--- src/rtl/branch_predictor.sv ---
// branch_predictor: per-PC 2-bit saturating counter BHT with perf counters; define BRANCH_PREDICTOR_GSHARE_EN for GHR-hashed indexing
module branch_predictor #(
  parameter int IDX_BITS = 4,
  parameter int HIST_BITS = 4,
  parameter logic [1:0] INIT_STATE = 2'b10
) (
  input  logic                clk_i,
  input  logic                rst_n_i,
  input  logic [31:0]         lookup_pc_i,
  output logic                predict_o,
  output logic [IDX_BITS-1:0] predict_idx_o,
  input  logic                upd_valid_i,
  input  logic [IDX_BITS-1:0] upd_idx_i,
  input  logic                upd_taken_i,
  input  logic                upd_predict_i,
  output logic                mispredict_o,
  output logic [31:0]         branch_cnt_o,
  output logic [31:0]         mispredict_cnt_o
);
  localparam int N = 1 << IDX_BITS;
  logic [1:0] tbl_q [N];
  logic [1:0] cnt_q, cnt_d;
  logic [31:0] branch_cnt_q, branch_cnt_d, mispredict_cnt_q, mispredict_cnt_d;
  logic [IDX_BITS-1:0] base_idx;
  logic unused_pc;
  assign base_idx = lookup_pc_i[IDX_BITS+1:2];
  assign unused_pc = ^{lookup_pc_i[31:IDX_BITS+2], lookup_pc_i[1:0]};
`ifdef BRANCH_PREDICTOR_GSHARE_EN
  logic [HIST_BITS-1:0] ghr_q, ghr_d;
  assign predict_idx_o = base_idx ^ IDX_BITS'(ghr_q);
  assign ghr_d = upd_valid_i ? HIST_BITS'({ghr_q, upd_taken_i}) : ghr_q;
  // global history shifts in each resolved outcome
  always_ff @(posedge clk_i or negedge rst_n_i)
    if (!rst_n_i) ghr_q <= '0;
    else ghr_q <= ghr_d;
`else
  localparam int unused_hist = HIST_BITS;
  assign predict_idx_o = base_idx;
`endif
  assign predict_o = tbl_q[predict_idx_o][1];
  assign mispredict_o = upd_valid_i & (upd_taken_i != upd_predict_i);
  assign branch_cnt_o = branch_cnt_q;
  assign mispredict_cnt_o = mispredict_cnt_q;
  // saturating step of the entry being trained and of both perf counters
  always_comb begin
    cnt_q = tbl_q[upd_idx_i];
    cnt_d = upd_taken_i ? ((&cnt_q) ? cnt_q : cnt_q + 2'd1) : ((|cnt_q) ? cnt_q - 2'd1 : cnt_q);
    branch_cnt_d = (upd_valid_i && !(&branch_cnt_q)) ? branch_cnt_q + 32'd1 : branch_cnt_q;
    mispredict_cnt_d = (mispredict_o && !(&mispredict_cnt_q)) ? mispredict_cnt_q + 32'd1 : mispredict_cnt_q;
  end
  // table trains only the entry named by upd_idx_i; no write-to-read bypass
  always_ff @(posedge clk_i or negedge rst_n_i)
    if (!rst_n_i) begin
      for (int i = 0; i < N; i++) tbl_q[i] <= INIT_STATE;
    end else if (upd_valid_i) begin
      tbl_q[upd_idx_i] <= cnt_d;
    end
  // performance counters
  always_ff @(posedge clk_i or negedge rst_n_i)
    if (!rst_n_i) begin
      branch_cnt_q <= '0;
      mispredict_cnt_q <= '0;
    end else begin
      branch_cnt_q <= branch_cnt_d;
      mispredict_cnt_q <= mispredict_cnt_d;
    end
endmodule
--- config.mk ---
export PLATFORM = ihp-sg13g2
export DESIGN_NAME = branch_predictor
export DESIGN_NICKNAME = d
export VERILOG_FILES = /design/src/rtl/branch_predictor.sv
export SDC_FILE = /design/constraint.sdc
export NUM_CORES = 1
export LEC_CHECK = 0
export ABC_AREA = 1
export ABC_CLOCK_PERIOD_IN_PS = 2700
export BUFFER_PORTS_ARGS = -buffer_cell sg13g2_buf_2
export CORE_MARGIN = 24
export CORE_UTILIZATION = 55
export CTS_BUF_LIST = sg13g2_buf_8
export DETAILED_ROUTE_END_ITERATION = 16
export GPL_ROUTABILITY_DRIVEN = 0
export MAX_ROUTING_LAYER = Metal4
export PLACE_DENSITY = 0.9
export SYNTH_ARGS = -nofsm -noshare
export SYNTH_HDL_FRONTEND = slang
export SYNTH_SLANG_ARGS = --single-unit
--- constraint.sdc ---
create_clock -name clk_i -period 2.7 [get_ports clk_i]
set_input_delay 0.27 -clock clk_i [delete_from_list [all_inputs] [get_ports clk_i]]
set_output_delay 0.27 -clock clk_i [all_outputs]
set_load 0.005 [all_outputs]
==> qor.csv, run 1 <==
stage;metric;value;unit
route;vias;4034;
route;avgViaCountPerCell;6.140;
cells_and_area;drive_gt1_share;17.35;%
timing;final_max_slew_viol_count;0;
logic_synthesis;synth-compound-area-share;10.87;%
die;design.portCount;111;
run;max_cap_viol_count;0;
cells_and_area;multi_input_area;3357;um^2
timing;worstMarginPinSlew;0.3358;ns
logic_synthesis;yosys.area_share.simple;20.78;%
cells_and_area;seq_area;4703;um^2
timing;fmaxAchievable;393.8;MHz
die;dieArea;30140;um^2
die;initial_core_util;57.27;%
grt;overflow;0;
timing;fin_hold_ws;0.2870;ns
placement;dp.cells;637;
cells_and_area;diodes;0;
logic_synthesis;synth_comb_area_leader;simple AND/OR/NAND/NOR gates;
logic_synthesis;yosys_warnings;1;
grt;grt_pass1_vias;3965;
worst_setup_path;crit_fanout;4;
logic_synthesis;syn_area;8678;um^2
logic_synthesis;synth_cell_type_count;29;
worst_setup_path;cp_common_cell;nor3_2;
timing;period_minus_slack;2.540;ns
timing;slew_headroom;86.61;%
power;p_leak;386.9;nW
logic_synthesis;ys_ff_latch;96;
die;core;15150;um^2
clock_tree;cts_sinks;96;
logic_synthesis;synth.mux.area_fraction;0;%
grt;grt_pass1_wl;25.41;mm
worst_setup_path;cp.arrival;2.64;ns
outcome;status;complete, but fails checks;
worst_setup_path;path_cells;nand2_2, nor3_2, nand4_1, nor3_2, nand4_1, buf_2, nor3_2, nand4_1, buf_2, buf_1, nor2_1, nand3_1, nor3_2, nand3_1, nor2_1, and2_1, xor2_1;
logic_synthesis;yosys.area_share.xor_xnor;7.025;%
logic_synthesis;syn_area_per_cell;16.10;um^2
timing;finalClockSkew;0.004186;ns
grt;antenna_found_initial;0;
route;drt_pass1_iterations;4;
route;drt-initial-drc-count;238;
clock_tree;cts_tree;built;
worst_setup_path;crit_family;simple AND/OR/NAND/NOR gates;
timing;finalCritPeriodShare;94.06;%
power;power_density;355.8;nW/um^2
grt;grt_max_degree;17;
grt;grt_usage;9.846;%
placement;port_buffers;82;
die;die_x;173.6;um
logic_synthesis;synth_nets;580;
cells_and_area;area_delta_synth_final;13.57;%
hold_path;hold_path.class;input port to asynchronous set/reset pin;
worst_setup_path;critPathKind;flip-flop to flip-flop;
logic_synthesis;synthCells;539;
worst_setup_path;crit_required;2.80;ns
worst_setup_path;r2r_slack;0.16;ns
timing;drv_fanout;1;
placement;dpl.hpwl;12.93;mm
power;max-vdd-ir-drop;20.06;mV
clock_tree;numCtsBuffers;17;
cells_and_area;fillCellCount;746;
route;wl_per_cell;24.63;um
logic_synthesis;yosysSeqAreaShare;54.20;%
timing;hold_violations;0;
worst_setup_path;slowest_delay;0.23;ns
route;drcViolationCount;0;
clock_tree;path_clk_slew;0.03;ns
clock_tree;insertion_delay;0.22;ns
worst_setup_path;crit_buf_inv;3;
clock_tree;ctsRootBufferMaster;buf_8;
clock_tree;cts-htree-levels;4;
die;n_tap_cell;0;
die;fp.dieH;173.6;um
route;routed_wl;16.18;mm
worst_setup_path;worstSetupEndpointType;flip-flop;
clock_tree;cts_buffer_depth;2;
worst_setup_path;cp_slowest_cell;dfrbpq_1;
timing;setup_viol;0;
cells_and_area;nets;700;
route;ant_nets;0;
outcome;violations;max-fanout violations;
worst_setup_path;startpoint_type;flip-flop;
die;row_count;32;
clock_tree;ctsHoldBuffers;0;
cells_and_area;stdcell_count;657;
[worst paths after layout]
kind / from / to / cells after the start
max: mispredict_cnt_o[0] / mispredict_cnt_o[26] / 17
min: rst_n_i / tbl_q[1] / 1
max reg2reg: mispredict_cnt_o[0] / mispredict_cnt_o[26] / 17
min reg2reg: branch_cnt_o[4] / branch_cnt_o[4] / 1
max in group asynchronous: rst_n_i / branch_cnt_o[24] / 4
min in group clk_i: branch_cnt_o[4] / branch_cnt_o[4] / 1
[per-layer routing]
| metal | track usage, % | wire length, um |
|---|---|---|
| Metal2 | 18.59 | 8780 |
| Metal3 | 10.55 | 6731 |
| Metal4 | 0.1896 | 667 |
| Metal5 | - | 0 |
[cell type report]
type	instances	share of cell area, %
inverter	69	3.829
timing repair buffer	119	10.33
multi-input combinational	356	34.06
clock buffer	17	4.068
sequential	96	47.72
[timing repair]
action	4_1_cts	5_1_grt
resized for setup	0	1
setup buffers	0	3
endpoints found under the setup margin	0	29
[synthesized netlist by cell type (all sizes together)]
cell type	instances	area, um^2
nand4	10	108.9
nand3	29	263.1
nor3	15	186.9
dfrbpq	96	4703
xnor2	35	508.0
nor4	4	43.55
or4	1	14.52
nand2	92	675.0
and2	4	36.29
inv	69	377.4
xor2	7	101.6
and3	1	12.70
a21oi	29	268.5
nand2b	4	36.29
a22oi	17	184.4
nand3b	2	25.40
nor2	41	301.2
nor2b	11	99.79
o21ai	54	489.9
buf	18	241.3
[sequential cells by signal (all words and copies together) (netlist names)]
signal            flops
branch_cnt_o         32
mispredict_cnt_o     32
tbl_q                32
[layout by cell type, fill, tap and decap left out]
cell,count
xor2_1,7
and2_1,4
nand2_1,90
nor3_1,8
nor2b_1,11
nor2_1,40
a22oi_1,17
and3_1,1
nand4_1,10
a21oi_1,28
inv_2,1
buf_8,17
nor4_1,4
inv_1,68
o21ai_1,54
or4_1,1
buf_1,34
nor3_2,7
nand2b_1,4
xnor2_1,35
nand2_2,2
nor2_2,1
buf_2,85
nand3b_1,2
dfrbpq_1,96
a21oi_2,1
nand3_1,29
[worst reg2reg max path: stages (launching register included)]
cell and delay [ns]:
dfrbpq_1 0.23, nand2_2 0.10, nor3_2 0.12, nand4_1 0.19, nor3_2 0.14, nand4_1 0.14, buf_2 0.11, nor3_2 0.12
nand4_1 0.14, buf_2 0.12, buf_1 0.08, nor2_1 0.09, nand3_1 0.15, nor3_2 0.14, nand3_1 0.19, nor2_1 0.13
and2_1 0.14, xor2_1 0.10
[kinds of logic (layout without fill, tap and decap cells)]
logic type	count (synthesis)	count (layout)
AND/OR/NAND/NOR	214	214
AO/OA/AOI/OAI	100	100
flip-flops	96	96
buffers and inverters	87	205
XOR/XNOR	42	42
[power by group]
group          internal [mW]  total (mW)  switching (mW)
Clock                  0.458       0.783           0.325
Sequential              2.20        2.31           0.111
Combinational          0.182       0.415           0.234
Total                   2.84        3.51           0.669
[per-stage QoR]
step | area, um^2 | TNS (ns) | power [mW] | setup slack [ns] | utilization [%]
2_1_floorplan | 8678 | 0 | 2.547 | 0.5324 | -
3_3_place_gp | 9428 | 0 | 2.710 | 0.3152 | 62.21
3_5_place_dp | 9428 | 0 | 2.743 | 0.1714 | 62.21
4_1_cts | 9829 | 0 | 3.525 | 0.1498 | 64.86
5_1_grt | 9856 | -0.2051 | 3.641 | -0.04394 | 65.04
6_report | 9856 | 0 | 3.507 | 0.1604 | 65.04
(Power assumes the default switching activity.)
==> inputs of run 2 (changes only) <==
--- a/config.mk
+++ b/config.mk
@@ -15,6 +15,7 @@
 export GPL_ROUTABILITY_DRIVEN = 0
 export MAX_ROUTING_LAYER = Metal4
 export PLACE_DENSITY = 0.9
+export RECOVER_POWER = 50
 export SYNTH_ARGS = -nofsm -noshare
 export SYNTH_HDL_FRONTEND = slang
 export SYNTH_SLANG_ARGS = --single-unit
==> run 2 against run 1 <==
The flow still finishes with violations (max-fanout violations). Hold slack better by 0.0071 ns. Design area is 1.3% lower. Fmax is 0.15% higher. Via count is 0.25% higher. Register-to-register slack hardly changed. Sequential share of layout area is 0.61 points higher. Critical path depth stayed put. Critical endpoint unchanged. Largest power group unchanged.
==> qor.csv, run 2 (synthesized netlist as in run 1, its figures left out) <==
stage;metric;value;unit;change
route;wl_metal4;667;um;unchanged
die;core;15150;um^2;unchanged
timing;period_minus_slack;2.536;ns;-0.003923 ns
outcome;status;complete, but fails checks;;
power;p_leak;384.7;nW;-0.55%
cells_and_area;nets;700;;unchanged
clock_tree;ctsRootBufferMaster;buf_8;;
timing;final_max_slew_viol_count;0;;unchanged
clock_tree;cts_buffer_depth;2;;unchanged
placement;dp.cells;637;;unchanged
worst_setup_path;worstSetupEndpointType;flip-flop;;
timing;fmaxAchievable;394.4;MHz;+0.15%
die;fp.dieH;173.6;um;unchanged
route;routed-wl-metal3;6.774;mm;+0.64%
hold_path;min_from;branch_cnt_o[4];;
clock_tree;path_clk_slew;0.03;ns;about the same
route;avgViaCountPerCell;6.155;;+0.25%
clock_tree;insertion_delay;0.22;ns;about the same
worst_setup_path;crit_fanout;4;;unchanged
run;max_cap_viol_count;0;;unchanged
route;drt-initial-drc-count;223;;-6.3%
worst_setup_path;crit-reg2reg-launch;mispredict_cnt_o[0];;
cells_and_area;drive_gt1_share;6.849;%;-11 points
grt;grt_pass1_vias;3965;;unchanged
route;drcViolationCount;0;;unchanged
clock_tree;cts-htree-levels;4;;unchanged
die;design.portCount;111;;unchanged
die;initial_core_util;57.27;%;unchanged
worst_setup_path;cp-startpoint;mispredict_cnt_o[0];;
placement;dp_slack;0.1714;ns;unchanged
grt;antenna_found_initial;0;;unchanged
timing;finalCritPeriodShare;93.91;%;-0.15 points
worst_setup_path;startpoint_type;flip-flop;;
worst_setup_path;cp.arrival;2.63;ns;about the same
timing;slew_headroom;86.76;%;+0.15 points
timing;setup_ws;0.1643;ns;+0.003923 ns
hold_path;hold_path.class;flip-flop to flip-flop;;
route;wl_per_cell;24.61;um;about the same
timing;hold_violations;0;;unchanged
route;drt_pass1_iterations;4;;unchanged
die;row_count;32;;unchanged
grt;overflow;0;;unchanged
power;max-vdd-ir-drop;20.11;mV;+0.28%
placement;port_buffers;82;;unchanged
route;ant_nets;0;;unchanged
die;die_x;173.6;um;unchanged
cells_and_area;diodes;0;;unchanged
cells_and_area;mostFrequentLayoutCells;103 x buf_1, 96 x dfrbpq_1, 90 x nand2_1;;
power;power_density;358.5;nW/um^2;+0.74%
timing;drv_fanout;1;;unchanged
worst_setup_path;critPathKind;flip-flop to flip-flop;;
route;metal2_length;8.730;mm;-0.57%
clock_tree;cts_sinks;96;;unchanged
route;routed_wl;16.17;mm;about the same
grt;grt_pass1_wl;25.41;mm;unchanged
outcome;violations;max-fanout violations;;
timing;setup_viol;0;;unchanged
cells_and_area;stdcell_count;657;;unchanged
grt;grt_max_degree;17;;unchanged
placement;dpl.hpwl;12.93;mm;unchanged
grt;grt_usage;9.846;%;unchanged
cells_and_area;final_common_cell;buf_1;;
die;dieArea;30140;um^2;unchanged
clock_tree;numCtsBuffers;17;;unchanged
timing;worstMarginPinSlew;0.3321;ns;-0.003693 ns
route;vias;4044;;+0.25%
worst_setup_path;crit_required;2.80;ns;about the same
clock_tree;cts_tree;built;;
timing;finalClockSkew;0.004275;ns;+0.00008896 ns
cells_and_area;area_delta_synth_final;12.13;%;
die;n_tap_cell;0;;unchanged
## run 2: changes by cell type in the layout (fill, tap and decap cells not counted)
cell / before / now
buf_1: 34 / 103
buf_2: 85 / 16
## run 2: final timing paths
kind	depth (start not counted)	slack, ns	to
worst max-delay path	17	0.16	mispredict_cnt_o[26]
min in group asynchronous	1	0.37	tbl_q[1]
max in group asynchronous	4	1.54	branch_cnt_o[24]
worst min-delay path	1	0.29	branch_cnt_o[4]
worst max register to register	17	0.16	mispredict_cnt_o[26]
worst min register to register	1	0.29	branch_cnt_o[4]
## run 2: timing repair
| item | CTS | global route |
|---|---|---|
| hold endpoints to repair | 0 | 0 |
| setup buffers | 0 | 3 |
| hold buffers | 0 | 0 |
| endpoints found under the setup margin | 0 | 29 |
| resized for setup | 0 | 1 |
## run 2: report_power, final
part | internal, mW | switching, mW
clock | 0.458 | 0.324
sequential | 2.20 | 0.110
combinational | 0.163 | 0.235
total | 2.82 | 0.669
## run 2: worst max-delay path, stage by stage, from the launching register on
cell and delay [ns]:
dfrbpq_1 0.23, nand2_2 0.10, nor3_2 0.12, nand4_1 0.19, nor3_2 0.14, nand4_1 0.14, buf_2 0.11, nor3_2 0.12
nand4_1 0.14, buf_2 0.12, buf_1 0.08, nor2_1 0.09, nand3_1 0.15, nor3_2 0.14, nand3_1 0.19, nor2_1 0.13
and2_1 0.14, xor2_1 0.10
## run 2: metrics by stage
| stage | hold WS, ns | util, % | setup TNS [ns] | area (um^2) | power [mW] |
|---|---|---|---|---|---|
| after floorplan | 0.2679 | - | 0 | 8678 | 2.547 |
| after global routing | 0.3035 | 64.21 | -0.1928 | 9731 | 3.621 |
| after global placement | 0.2791 | 62.21 | 0 | 9428 | 2.710 |
| after CTS | 0.2851 | 64.86 | 0 | 9829 | 3.525 |
| after detailed placement | 0.2846 | 62.21 | 0 | 9428 | 2.743 |
| final | 0.2941 | 64.21 | 0 | 9731 | 3.488 |
## run 2: final cells by class
class | instances | area [um^2]
Timing Repair Buffer | 119 | 892.7
Multi-Input combinational cell | 356 | 3357
Fill cell | 784 | 5423
Sequential cell | 96 | 4703
Clock buffer | 17 | 401.0
Inverter | 69 | 377.4
## run 2: routing by layer
metal   vias up  global-route usage, %  part of all wire (%)
Metal5        -                      -                     0
Metal3      148                  10.55                    42
Metal2     1827                  18.59                    54
Metal1     2069                      -                     -
Metal4        0                 0.1896                   4.1
==> inputs of run 3 (changes only) <==
--- a/config.mk
+++ b/config.mk
@@ -6,7 +6,7 @@
 export NUM_CORES = 1
 export LEC_CHECK = 0
 export ABC_AREA = 1
-export ABC_CLOCK_PERIOD_IN_PS = 2700
+export ABC_CLOCK_PERIOD_IN_PS = 2530
 export BUFFER_PORTS_ARGS = -buffer_cell sg13g2_buf_2
 export CORE_MARGIN = 24
 export CORE_UTILIZATION = 55
@@ -16,6 +16,7 @@
 export MAX_ROUTING_LAYER = Metal4
 export PLACE_DENSITY = 0.9
 export RECOVER_POWER = 50
+export SKIP_CTS_REPAIR_TIMING = 1
 export SYNTH_ARGS = -nofsm -noshare
 export SYNTH_HDL_FRONTEND = slang
 export SYNTH_SLANG_ARGS = --single-unit
==> constraint.sdc (replaced) <==
create_clock -name clk_i -period 2.53 [get_ports clk_i]
set_input_delay 0.253 -clock clk_i [delete_from_list [all_inputs] [get_ports clk_i]]
set_output_delay 0.253 -clock clk_i [all_outputs]
set_load 0.005 [all_outputs]
==> run 3 against run 2 <==
The run ends with max-fanout violations, negative setup slack unresolved. Sequential power grew 6%. First-iteration DRC count grew 14%. Via count grew 6.1%. Routed wire length grew 8.4%. Core utilization grew 2.8 points. Design area grew 4.4%. Die area is the same. Flip-flop and latch count is the same. Critical path depth grew 12. Critical path type unchanged. Critical endpoint is now mispredict_cnt_o[8].
==> qor.csv, run 3 (synthesized netlist as in run 1, its figures left out) <==
stage;metric;value;unit;change
outcome;status;complete, but fails checks;;
outcome;violations;max-fanout violations, negative setup slack;;
cells_and_area;diodes;0;;unchanged
die;dieArea;30140;um^2;unchanged
cells_and_area;area_delta_synth_final;17.06;%;
cells_and_area;mostFrequentLayoutCells;94 x dfrbpq_1, 90 x nand2_1, 90 x buf_1;;
timing;finalClockSkew;0.004628;ns;+0.0003533 ns
timing;drv_fanout;1;;unchanged
timing;fin_hold_ws;0.2747;ns;-0.01936 ns
timing;final_max_slew_viol_count;0;;unchanged
timing;rsz0062_at_grt;true;;
die;initial_core_util;57.27;%;unchanged
route;drcViolationCount;0;;unchanged
worst_setup_path;crit_required;2.64;ns;-0.16 ns
worst_setup_path;startpoint_type;flip-flop;;
clock_tree;cts_tree;built;;
worst_setup_path;r2r_slack;-0.12;ns;-0.28 ns
grt;antenna_found_initial;0;;unchanged
worst_setup_path;cp.arrival;2.76;ns;+0.13 ns
route;ant_nets;0;;unchanged
route;vias;4291;;+6.1%
grt;grt_pass1_wl;26.19;mm;+3.1%
route;avgViaCountPerCell;6.139;;-0.27%
grt;grt_usage;10.10;%;+0.26 points
grt;grt_pass1_vias;4094;;+3.3%
worst_setup_path;ff2ff_path_depth;29;;+12
worst_setup_path;crit_family;buffers and inverters;;
timing;period_minus_slack;2.650;ns;+0.1143 ns
route;metal2_length;9.611;mm;+10%
die;row_count;32;;unchanged
die;design.portCount;111;;unchanged
grt;overflow;0;;unchanged
die;fp.dieH;173.6;um;unchanged
route;routed_wl;17.54;mm;+8.4%
route;drt_pass1_iterations;4;;unchanged
clock_tree;cts-htree-levels;4;;unchanged
timing;worstMarginPinSlew;0.3506;ns;+0.01849 ns
worst_setup_path;worstSetupEndpointType;flip-flop;;
cells_and_area;final_common_cell;dfrbpq_1;;
worst_setup_path;worst-path-stages;29;;+12
timing;finalCritPeriodShare;104.7;%;+11 points
route;drt-initial-drc-count;254;;+14%
clock_tree;path_clk_slew;0.03;ns;about the same
clock_tree;numCtsBuffers;17;;unchanged
grt;grt_max_degree;17;;unchanged
cells_and_area;fillCellCount;726;;-7.4%
clock_tree;cts_buffer_depth;2;;unchanged
power;p_leak;371.6;nW;-3.4%
worst_setup_path;critPathKind;flip-flop to flip-flop;;
worst_setup_path;r2r-end;mispredict_cnt_o[8];;
worst_setup_path;slowest_delay;0.20;ns;-0.03 ns
placement;dpl.hpwl;13.08;mm;+1.2%
timing;fmaxAchievable;377.4;MHz;-4.3%
cells_and_area;nets;742;;+6.0%
clock_tree;cts_sinks;96;;unchanged
die;core;15150;um^2;unchanged
die;die_x;173.6;um;unchanged
hold_path;hold_path.class;input port to flip-flop;;
route;routed-wl-metal3;7.025;mm;+3.7%
route;wl_metal4;900;um;+35%
worst_setup_path;crit_fanout;4;;unchanged
clock_tree;ctsRootBufferMaster;buf_8;;
timing;setup_viol;1;;+1
die;n_tap_cell;0;;unchanged
run;max_cap_viol_count;0;;unchanged
worst_setup_path;crit-reg2reg-launch;mispredict_cnt_o[1];;
worst_setup_path;cp_slowest_cell;dfrbpq_2;;
power;power_density;369.9;nW/um^2;+3.2%
worst_setup_path;crit_buf_inv;23;;+20
worst_setup_path;cp_common_cell;buf_1;;
power;max-vdd-ir-drop;4.030;mV;-80%
worst_setup_path;cp-startpoint;mispredict_cnt_o[1];;
timing;hold_violations;0;;unchanged
timing;slew_headroom;86.02;%;-0.74 points
route;wl_per_cell;25.09;um;+1.9%
timing;setup_ws;-0.1200;ns;-0.2843 ns
worst_setup_path;setup.worst_path.end;mispredict_cnt_o[8];;
cells_and_area;utilization;67.04;%;+2.8 points
cells_and_area;drive_gt1_share;14.88;%;+8.0 points
clock_tree;insertion_delay;0.23;ns;about the same
placement;port_buffers;82;;unchanged
run 3: cell types whose count changed in the layout (fill, tap and decap cells not counted):
cell,previous run,this run
buf_1,103,90
buf_2,16,70
buf_4,0,1
dfrbpq_1,96,94
dfrbpq_2,0,2
nor2_1,40,39
nor2_2,1,2
nor4_1,4,3
nor4_2,0,1
run 3: per-layer routing:
layer | part of all wire, % | vias up | global-route usage, %
Metal4 | 5.1 | 0 | 0.05833
Metal5 | 0 | - | -
Metal2 | 55 | 1954 | 18.85
Metal1 | - | 2170 | -
Metal3 | 40 | 167 | 11.11
run 3: power breakdown:
part | switching (mW) | internal [mW]
Sequential | 0.110 | 2.35
Combinational | 0.259 | 0.201
Clock | 0.351 | 0.489
run 3: how the worst min path moves through the flow:
| stage | startpoint | end | slack, ns | depth (start not counted) |
|---|---|---|---|---|
| 4_1_cts | rst_n_i | tbl_q[21] | 0.27 | 1 |
| 3_5_place_dp | tbl_q[29] | tbl_q[29] | 0.28 | 2 |
| 2_1_floorplan | tbl_q[19] | tbl_q[19] | 0.27 | 2 |
| 5_1_grt | upd_valid_i | branch_cnt_o[31] | 0.28 | 3 |
| 6_report | upd_valid_i | branch_cnt_o[31] | 0.27 | 3 |
| 3_3_place_gp | tbl_q[23] | tbl_q[23] | 0.28 | 2 |
run 3: metrics by stage:
| step | cell area [um^2] | TNS, ns | power (mW) | setup slack (ns) | cells |
|---|---|---|---|---|---|
| 6_report | 10160 | -0.1200 | 3.758 | -0.1200 | 699 |
| 5_1_grt | 10160 | -3.007 | 3.906 | -0.3356 | 699 |
| 4_1_cts | 9836 | 0 | 3.759 | 0.05467 | 655 |
| 3_5_place_dp | 9435 | 0 | 2.923 | 0.07280 | 638 |
| 3_3_place_gp | 9435 | 0 | 2.892 | 0.1587 | 638 |
| 2_1_floorplan | 8678 | 0 | 2.719 | 0.3624 | 539 |
run 3: layout make-up:
class                      count  area (um^2)  share of cell area (%)
multi-input combinational    356         3371                   33.18
clock buffer                  17        401.0                   3.947
sequential                    96         4707                   46.33
timing repair buffer         161         1303                   12.82
inverter                      69        377.4                   3.715
run 3: worst reg2reg max path, delay by kind of cell (launching register included):
family | cells | stage delay, ns
AND/OR/NAND/NOR | 5 | 0.52
flip-flops | 1 | 0.20
buffers and inverters | 23 | 1.72
XOR/XNOR | 1 | 0.10
